File: src/rtl/lz77_decoder.sv
// LZ77 token decoder: expands (offset, match_len, char_nxt) tokens into a
// registered character stream using a 9-entry history shift register.
module lz77_decoder #(
    parameter logic [7:0] END_CHAR = 8'h24
) (
    input  logic       clk,
    input  logic       reset,
    input  logic       in_valid,
    output logic       in_ready,
    input  logic [3:0] offset,
    input  logic [2:0] match_len,
    input  logic [7:0] char_nxt,
    output logic       out_valid,
    output logic [7:0] out_char,
    output logic       finish
);

    typedef enum logic [1:0] {
        ST_IDLE = 2'd0,
        ST_COPY = 2'd1,
        ST_LIT  = 2'd2,
        ST_DONE = 2'd3
    } state_t;

    state_t      state_r;
    state_t      state_nxt_s;
    logic [71:0] hist_r;      // hist[i] lives in bits [8*i +: 8]
    logic [3:0]  off_r;
    logic [2:0]  cnt_r;
    logic [2:0]  cnt_nxt_s;
    logic [7:0]  char_r;
    logic        out_valid_r;
    logic [7:0]  out_char_r;
    logic        finish_r;
    logic        accept_s;
    logic        emit_s;
    logic        fin_s;
    logic [7:0]  emit_char_s;

    function automatic logic [7:0] hist_at(input logic [71:0] h, input logic [3:0] idx);
        case (idx)
            4'd0:    return h[7:0];
            4'd1:    return h[15:8];
            4'd2:    return h[23:16];
            4'd3:    return h[31:24];
            4'd4:    return h[39:32];
            4'd5:    return h[47:40];
            4'd6:    return h[55:48];
            4'd7:    return h[63:56];
            default: return h[71:64];
        endcase
    endfunction

    function automatic logic [3:0] clamp_offset(input logic [3:0] o);
        if (o > 4'd8) begin
            return 4'd8;
        end else begin
            return o;
        end
    endfunction

    assign in_ready  = (state_r == ST_IDLE);
    assign out_valid = out_valid_r;
    assign out_char  = out_char_r;
    assign finish    = finish_r;

    // Next-state and per-cycle emit decisions
    always_comb begin
        state_nxt_s = state_r;
        cnt_nxt_s   = cnt_r;
        accept_s    = 1'b0;
        emit_s      = 1'b0;
        fin_s       = 1'b0;
        emit_char_s = 8'h00;
        case (state_r)
            ST_IDLE: begin
                if (in_valid) begin
                    accept_s  = 1'b1;
                    cnt_nxt_s = match_len;
                    if (match_len != 3'd0) begin
                        state_nxt_s = ST_COPY;
                    end else begin
                        state_nxt_s = ST_LIT;
                    end
                end else begin
                    state_nxt_s = ST_IDLE;
                end
            end
            ST_COPY: begin
                // Reading the live history each cycle makes overlapping copies work
                emit_s      = 1'b1;
                emit_char_s = hist_at(hist_r, off_r);
                cnt_nxt_s   = cnt_r - 3'd1;
                if (cnt_r == 3'd1) begin
                    state_nxt_s = ST_LIT;
                end else begin
                    state_nxt_s = ST_COPY;
                end
            end
            ST_LIT: begin
                if (char_r != END_CHAR) begin
                    emit_s      = 1'b1;
                    emit_char_s = char_r;
                    state_nxt_s = ST_IDLE;
                end else begin
                    fin_s       = 1'b1;
                    state_nxt_s = ST_DONE;
                end
            end
            ST_DONE: begin
                state_nxt_s = ST_DONE;
            end
            default: begin
                state_nxt_s = ST_IDLE;
            end
        endcase
    end

    // State, token latch, history and registered outputs
    always_ff @(posedge clk) begin
        if (reset) begin
            state_r     <= ST_IDLE;
            hist_r      <= 72'h0;
            off_r       <= 4'd0;
            cnt_r       <= 3'd0;
            char_r      <= 8'h00;
            out_valid_r <= 1'b0;
            out_char_r  <= 8'h00;
            finish_r    <= 1'b0;
        end else begin
            state_r     <= state_nxt_s;
            cnt_r       <= cnt_nxt_s;
            out_valid_r <= emit_s;
            finish_r    <= finish_r | fin_s;
            if (accept_s) begin
                off_r  <= clamp_offset(offset);
                char_r <= char_nxt;
            end
            if (emit_s) begin
                hist_r     <= {hist_r[63:0], emit_char_s};
                out_char_r <= emit_char_s;
            end
        end
    end

endmodule

File: config.mk
export PLATFORM = asap7
export DESIGN_NAME = lz77_decoder
export DESIGN_NICKNAME = d
export VERILOG_FILES = /design/src/rtl/lz77_decoder.sv
export SDC_FILE = /design/constraint.sdc
export NUM_CORES = 1
export LEC_CHECK = 0
export CAP_MARGIN = 25
export CORE_ASPECT_RATIO = 1.25
export CORE_MARGIN = 1.2
export CORE_UTILIZATION = 39
export CORNER = BC
export CTS_CLUSTER_SIZE = 20
export DETAILED_ROUTE_END_ITERATION = 10
export DONT_BUFFER_PORTS = 1
export PLACE_DENSITY_LB_ADDON = 0.2
export SYNTH_ARGS = -nofsm -noshare
export SYNTH_HDL_FRONTEND = slang
export SYNTH_SLANG_ARGS = --single-unit
File: constraint.sdc
# times in ps, capacitances in fF
create_clock -name clk -period 183 [get_ports clk]
set_input_delay 27.45 -clock clk [delete_from_list [all_inputs] [get_ports clk]]
set_output_delay 27.45 -clock clk [all_outputs]
set_load 3 [all_outputs]
# == Yosys cells after proc, flatten, opt, wreduce, memory -nomap -nowiden ==
# Cells that the tools add are included.
# W data, S select, Z words.
# op_classes
n_reduce_logical,5
n_lt_le_gt_ge,1
eq_ne,13
n_bitwise,1
mux,17
n_addsub,1
# op_table
operator,n
$pmux W8 S8,1
$eq A4 B3 Y1 const B,4
$pmux W8 S2,1
$eq A4 B2 Y1 const B,2
$mux W2,4
$mux W8,1
$ne A8 B6 Y1 const B,1
$pmux W2 S4,1
$pmux W3 S2,1
$mux W1,5
$eq A2 B2 Y1 const B,2
$eq A4 B1 Y1 const B,1
$gt A4 B4 Y1 const B,1
$logic_not A4 Y1,1
$mux W4,1
$eq A3 B1 Y1 const B,1
$mux W3,1
$reduce_bool A3 Y1,1
$sub A3 B1 Y3 const B,1
$eq A2 B1 Y1 const B,1
$logic_not A2 Y1,1
$ne A2 B2 Y1 const B,1
$pmux W1 S2,1
$reduce_and A2 Y1,1
2 further kinds,2
# word_totals
in_bits,18
wordCells,46
register_bits,99

# == Longest topological paths before layout ==
# Gate-level depths: netlist of the first run.
# logic_depth
depth_word,4
mapped_depth,8

# == Least setup slack after synthesis of the first run ==
# OpenSTA, ideal clock, no wires.
# synth_timing
path_type,reg-to-reg
start,reg off_r[2]
end,reg hist_r[0]
period_less_slack_ps,181.2
path_buffers,1
t_required_ps,169.2
arrival_time_ps,167.4
setup_slack_ps,1.8
path_stages_with_launch,8
cell_sequence,DFFHQNx1 > INVx2 > BUFx2 > OR4x1 > AO21x1 > OA211x2 > AO21x1 > AOI21x1
# synth_via
elab_chain_cells,3
word_cells_on_any_way,10
cone_classes,7 x eq/ne; 2 x mux; 1 x reduce/logical
# synth_rtl
item,line_no,text
from (decl),28,logic [3:0] off_r;
from (signal assigned),136,off_r <= clamp_offset(offset);
"$eq A4 B3 Y1, or another cell as far along",41,case (idx)
$pmux W8 S8 *,41,
$pmux W8 S2 *,75,case (state_r)
to (signal assigned),140,"hist_r <= {hist_r[63:0], emit_char_s};"
to (decl),27,logic [71:0] hist_r;
# Every way passes the cells marked *; elsewhere a longest branch is shown, timed or not.
# A chain may end at the register's enable or synchronous reset.

# == Worst setup path in the final report of the first run ==
# layout_timing
start,reg char_r[5]
end,reg hist_r[2]
# layout_via
elab_chain_cells,3
word_cells_on_any_way,5
cone_classes,1 x eq/ne; 4 x mux
# layout_rtl
item,line_no,text
from (decl),31,logic [7:0] char_r;
from (signal assigned),137,char_r <= char_nxt;
$ne A8 B6 Y1 *,101,if (char_r != END_CHAR) begin
$mux W8 / $mux W1 (equally long branches),101,
$pmux W8 S2 / $pmux W1 S2 (equally long branches),75,
# Marks and branches as above.

==> impl_metrics.env, run 1 <==
export IMPL_period_share_pct=103
export IMPL_cp_cell_sequence="INVx1, AND4x1, AO21x2, NAND2x2, BUFx12f, OA222x2, NOR2x2"
export IMPL_grt_pass1_wl_um=2390
export IMPL_min_period_ps=189
export IMPL_max_freq_mhz=5290
export IMPL_start_util_pct=39.7
export IMPL_hold_slack_ps=-30.8
export IMPL_synthArstFlopShare_pct=0
export IMPL_drc_errors=0
export IMPL_finalSetupViolations=16
export IMPL_ys_seq_area_share_pct=38.9
export IMPL_synth_warnings=1
export IMPL_syn_avg_cell_area_sq_um=0.124
export IMPL_critPathLaunchType="register"
export IMPL_yosys_register_bits=91
export IMPL_routabilityCongestion=0.610
export IMPL_worstPathRequired_ps=224
export IMPL_synth_commonest_cells="AO21x1 (92), DFFHQNx1 (91), OA211x2 (86), INVx1 (80), OR3x1 (39)"
export IMPL_rows=54
export IMPL_via_per_inst=7.08
export IMPL_n_antenna_cell=0
export IMPL_cts_tree="built"
export IMPL_yosys_area_top_type="DFFHQNx1"
export IMPL_violations="negative hold slack, negative setup slack"
export IMPL_die_w_um=14.2
export IMPL_finClkSkew_ps=4.15
export IMPL_coreArea_sq_um=172
export IMPL_die_h_um=17.2
export IMPL_slowest_delay_ps=40
export IMPL_synth_top_area_share_pct=38.9
export IMPL_ant_nets=0
export IMPL_synth_cells=550
export IMPL_crit_fanout=25
export IMPL_gr_total_overflow=0
export IMPL_die_area_sq_um=244
export IMPL_slowest_stage="DFFHQNx1"
export IMPL_fin_ws_ps=-6.16
export IMPL_drt_iter0_drc=172
export IMPL_postRouteWirelength_um=1630
export IMPL_grt_usage_pct=7.91
export IMPL_cts_buffers=9
export IMPL_clock_root_buffer="BUFx4"
export IMPL_use_m3_pct=17.2
export IMPL_pre_cts_slack_ps=-4.51
export IMPL_cts_path_max_buffers=2
export IMPL_hold_path_class="primary input to register"
export IMPL_rsz0062_at_grt="true"
export IMPL_synthTopCellsByArea="DFFHQNx1 (39%), OA211x2 (15%), AO21x1 (12%)"
export IMPL_io_buffers=0
export IMPL_netlist_area_sq_um=68.2
export IMPL_worstSkewPairLatency_ps=50
export IMPL_drv_slew=0
export IMPL_critPathKind="register to register"
export IMPL_clock_sinks=91
export IMPL_grtUsagem2_pct=16.7
export IMPL_firstDrtPassIters=4
export IMPL_maxCapViolations=0
export IMPL_drive_above_1_share_pct=41.3
export IMPL_area_delta_synth_final_pct=15.1
export IMPL_avgRoutedWirePerCell_um=2.27
export IMPL_grt_m4_usage_pct=1.85
export IMPL_p_leak_nw=55.8
export IMPL_dpl_cell_count=662
export IMPL_synth_cell_types=33
export IMPL_fillers=900
export IMPL_grt_pass1_vias=4621
export IMPL_top_usage_layer="M3"
export IMPL_io_pins=29
export IMPL_clk_pin_slew_ps=21
export IMPL_dp_hpwl_um=1110
export IMPL_arrival_ps=230
export IMPL_endpoint_kind="register"
export IMPL_outcome="complete, but fails checks"
export IMPL_p_per_area_nw_per_um2=24900
export IMPL_maxSlewHeadroom_pct=59.4
export IMPL_synthFlopType="DFFHQNx1"
export IMPL_synth_most_common_cell="AO21x1"
export IMPL_tightest_slew_ps=130
export IMPL_peakVddDrop_mv=5.53
export IMPL_grt_max_degree=80
export IMPL_stdcell_count=718
export IMPL_nNetsFinal=625
export IMPL_hold_violations=10
export IMPL_vias=5084
export IMPL_power_mw=1.96
export IMPL_synthesis_nets=568
export IMPL_cts_max_level=3
final cells by class:
type                    instances  area, sq um  share of cell area, %
clock buffers                  13         1.57                   2.01
inverters                      85         3.88                   4.94
well taps                     108         3.15                   4.01
repair buffers                100         10.8                   13.8
multi-input cells             320         32.5                   41.4
flip-flops and latches         91         26.6                   33.8
clock inverters                 1       0.0729                 0.0929
flip-flops by register name, indices dropped and copies added, names as in the netlist:
register / count
char_r: 8
cnt_r: 3
finish: 1
hist_r: 72
off_r: 4
out_valid: 1
state_r: 2
final timing paths:
path	start	end	slack, ps	cells past startpoint
setup / recovery	char_r[5]	hist_r[2]	-6	7
hold / removal	reset	cnt_r[2]	-31	1
setup reg to reg	char_r[5]	hist_r[2]	-6	7
hold reg to reg	cnt_r[2]	cnt_r[2]	48	2
cells by family after synthesis:
group	share of synthesized area (%)
AOI/OAI and AO/OA	32.6
buffers and inverters	13.7
and+or+nand+nor	14.6
xor gates and xnor gates	0.235
DFF	38.9
critical path: cells and delay by family, from the launching register on:
kind	cells	cell delay (ps)
flip-flops	1	40
AND/OR/NAND/NOR	3	44
buffers and inverters	2	28
AO/OA/AOI/OAI	2	58
power breakdown:
part | internal (mW) | total (mW) | switching, mW | leakage [nW]
Combinational | 0.302 | 0.547 | 0.245 | 39.7
Clock | 0.214 | 0.462 | 0.248 | 1.32
Sequential | 0.883 | 0.947 | 0.0637 | 14.8
layer usage:
metal | vias up | routed length [um] | share of wire (%)
M4 | 37 | 89 | 5.5
M7 | - | 0 | 0
M5 | 0 | 35 | 2.1
M1 | 2013 | - | -
M2 | 2808 | 623 | 38
M6 | 0 | 0 | 0
M3 | 226 | 880 | 54
cells in the final DEF (no fill, tap or decap), types with 8 or more instances in the layout:
master,netlist,final
OA211x2,86,86
OA21x2,8,8
NAND2x1,22,21
INVx1,80,80
DFFHQNx1,91,90
BUFx3,3,44
AO21x1,92,92
NOR2x1,11,11
BUFx4,0,9
OR3x1,39,39
AND2x2,11,11
BUFx2,38,34
BUFx6f,6,14
repair_timing:
action                                  CTS  global route
endpoints found under the hold margin    25            12
setup buffers                             0             3
endpoints found under the setup margin    3            62
gates resized for setup                   1            10
pin swaps                                 0            13
hold buffers                             30             2
cloned                                    0             7
stage by stage:
stage                     area [sq um]  TNS (ps)  util (%)
after floorplan                   68.2         0         -
after global placement            72.2     -53.5      42.0
after detailed placement          72.2     -53.5      42.0
after CTS                         76.1     -6.57      44.3
after global routing              78.5      -185      45.7
final                             78.5     -27.0      45.7
Note: power is estimated with default switching activity, not from simulation.
==> inputs of run 2 (changes only) <==
--- a/config.mk
+++ b/config.mk
@@ -8,7 +8,7 @@
 export CAP_MARGIN = 25
 export CORE_ASPECT_RATIO = 1.25
 export CORE_MARGIN = 1.2
-export CORE_UTILIZATION = 39
+export CORE_UTILIZATION = 67
 export CORNER = BC
 export CTS_CLUSTER_SIZE = 20
 export DETAILED_ROUTE_END_ITERATION = 10
==> constraint.sdc (replaced) <==
# times in ps, capacitances in fF
create_clock -name clk -period 230 [get_ports clk]
set_input_delay 34.5 -clock clk [delete_from_list [all_inputs] [get_ports clk]]
set_output_delay 34.5 -clock clk [all_outputs]
set_load 3 [all_outputs]
==> run 2 against run 1 <==
The flow now finishes without violations. First-iteration DRC count up 25%. Wire length is 19% lower. Die area decreased by 36%. Critical path type unchanged. Largest power group unchanged.
==> impl_metrics.env, run 2 (synthesis results as in run 1) <==
export IMPL_endpoint_kind="register"
export IMPL_maxSlewHeadroom_pct=52.9
export IMPL_stdcell_count=625
export IMPL_drv_slew=0
export IMPL_via_per_inst=7.77
export IMPL_gr_total_overflow=0
export IMPL_hold_path_class="primary input to register"
export IMPL_n_antenna_cell=0
export IMPL_cts_resized_gates=0
export IMPL_fin_ws_ps=11.0
export IMPL_drive_above_1_share_pct=33.9
export IMPL_rows=41
export IMPL_p_leak_nw=43.9
export IMPL_firstDrtPassIters=4
export IMPL_hold_violations=0
export IMPL_finalSetupViolations=0
export IMPL_routabilityCongestion=0.630
export IMPL_die_area_sq_um=156
export IMPL_power_mw=1.47
export IMPL_dp_hpwl_um=909
export IMPL_postRouteWirelength_um=1320
export IMPL_die_h_um=13.7
export IMPL_final_common_cell="AO21x1"
export IMPL_cts_path_max_buffers=2
export IMPL_coreArea_sq_um=99.2
export IMPL_dpl_cell_count=594
export IMPL_arrival_ps=266
export IMPL_hold_slack_ps=2.94
export IMPL_regMostFlops="hist_r"
export IMPL_min_period_ps=219
export IMPL_ant_nets=0
export IMPL_finClkSkew_ps=3.84
export IMPL_cts_max_level=3
export IMPL_clk_pin_slew_ps=20
export IMPL_critPathLaunchType="register"
export IMPL_place_area_sq_um=67.0
export IMPL_peakVddDrop_mv=7.48
export IMPL_clock_root_buffer="BUFx4"
export IMPL_die_w_um=11.4
export IMPL_outcome="completed"
export IMPL_cts_buffers=9
export IMPL_io_pins=29
export IMPL_drc_errors=0
export IMPL_grt_usage_pct=10.3
export IMPL_maxCapViolations=0
export IMPL_fin_util_pct=70.2
export IMPL_rsz0062_at_grt="false"
export IMPL_start_util_pct=68.7
export IMPL_clock_sinks=91
export IMPL_nNetsFinal=556
export IMPL_reg_top3="hist_r (72), char_r (8), off_r (4)"
export IMPL_cts_tree="built"
export IMPL_largest_reg_flops=72
export IMPL_critPathKind="register to register"
export IMPL_grt_pass1_wl_um=2090
export IMPL_grt_max_degree=80
export IMPL_area_delta_synth_final_pct=2.18
export IMPL_pre_cts_slack_ps=27.3
export IMPL_io_buffers=0
export IMPL_grt_pass1_vias=4379
export IMPL_crit_fanout=73
export IMPL_max_freq_mhz=4570
export IMPL_avgRoutedWirePerCell_um=2.11
export IMPL_mostFrequentLayoutCells="AO21x1 (92), DFFHQNx1 (91), OA211x2 (86)"
export IMPL_tns_ps=0
export IMPL_drt_iter0_drc=215
export IMPL_period_share_pct=95.2
export IMPL_worstSkewPairLatency_ps=49
export IMPL_fillers=536
export IMPL_tightest_slew_ps=151
export IMPL_p_per_area_nw_per_um2=21100
export IMPL_fin_area_sq_um=69.7
export IMPL_vias=4859
export IMPL_worstPathRequired_ps=277
## run 2: changes by cell type in the layout (fill, tap and decap cells not counted), sizes merged
cell / change
BUF: -70
INV: +3
## run 2: area by class of cell
| type | count | area [sq um] | share of cell area (%) |
|---|---|---|---|
| inverter | 85 | 3.86 | 5.55 |
| multi-input combinational | 320 | 32.4 | 46.5 |
| clock inverter | 4 | 0.292 | 0.419 |
| timing repair buffer | 31 | 2.90 | 4.16 |
| clock buffer | 12 | 1.30 | 1.86 |
| sequential | 91 | 26.5 | 38.1 |
| tap | 82 | 2.39 | 3.43 |
## run 2: timing repair
item                                    in CTS  in global routing
hold buffers                                15                  0
endpoints found under the setup margin       0                  0
setup buffers                                0                  0
hold endpoints to repair                    24                  0
## run 2: worst max-delay path, stage by stage, from the launching register on
cell      delay (ps)
DFFHQNx1          48
BUFx3             23
INVx2             13
NAND2x2           11
BUFx6f            23
AO21x1            35
OA211x2           26
## run 2: metal layers
metal	wire length [um]	GRT usage, %	vias to the layer above	share of wire (%)
M4	118	1.95	46	9.0
M6	0	0	0	0
M7	0	0	-	0
M2	462	21.8	2604	35
M1	-	-	1877	-
M3	693	22.4	330	53
M5	42	3.75	2	3.2
## run 2: worst paths after layout
kind | from | endpoint | slack, ps | cells past startpoint
setup / recovery | state_r[0] | hist_r[22] | 11 | 6
hold / removal | offset[3] | off_r[2] | 3 | 3
setup reg to reg | state_r[0] | hist_r[22] | 11 | 6
hold reg to reg | finish | finish | 46 | 2
## run 2: power by group
part | internal [mW] | switching [mW] | total [mW]
clock network | 0.143 | 0.204 | 0.347
logic | 0.191 | 0.177 | 0.368
registers | 0.702 | 0.0522 | 0.755
total | 1.04 | 0.433 | 1.47
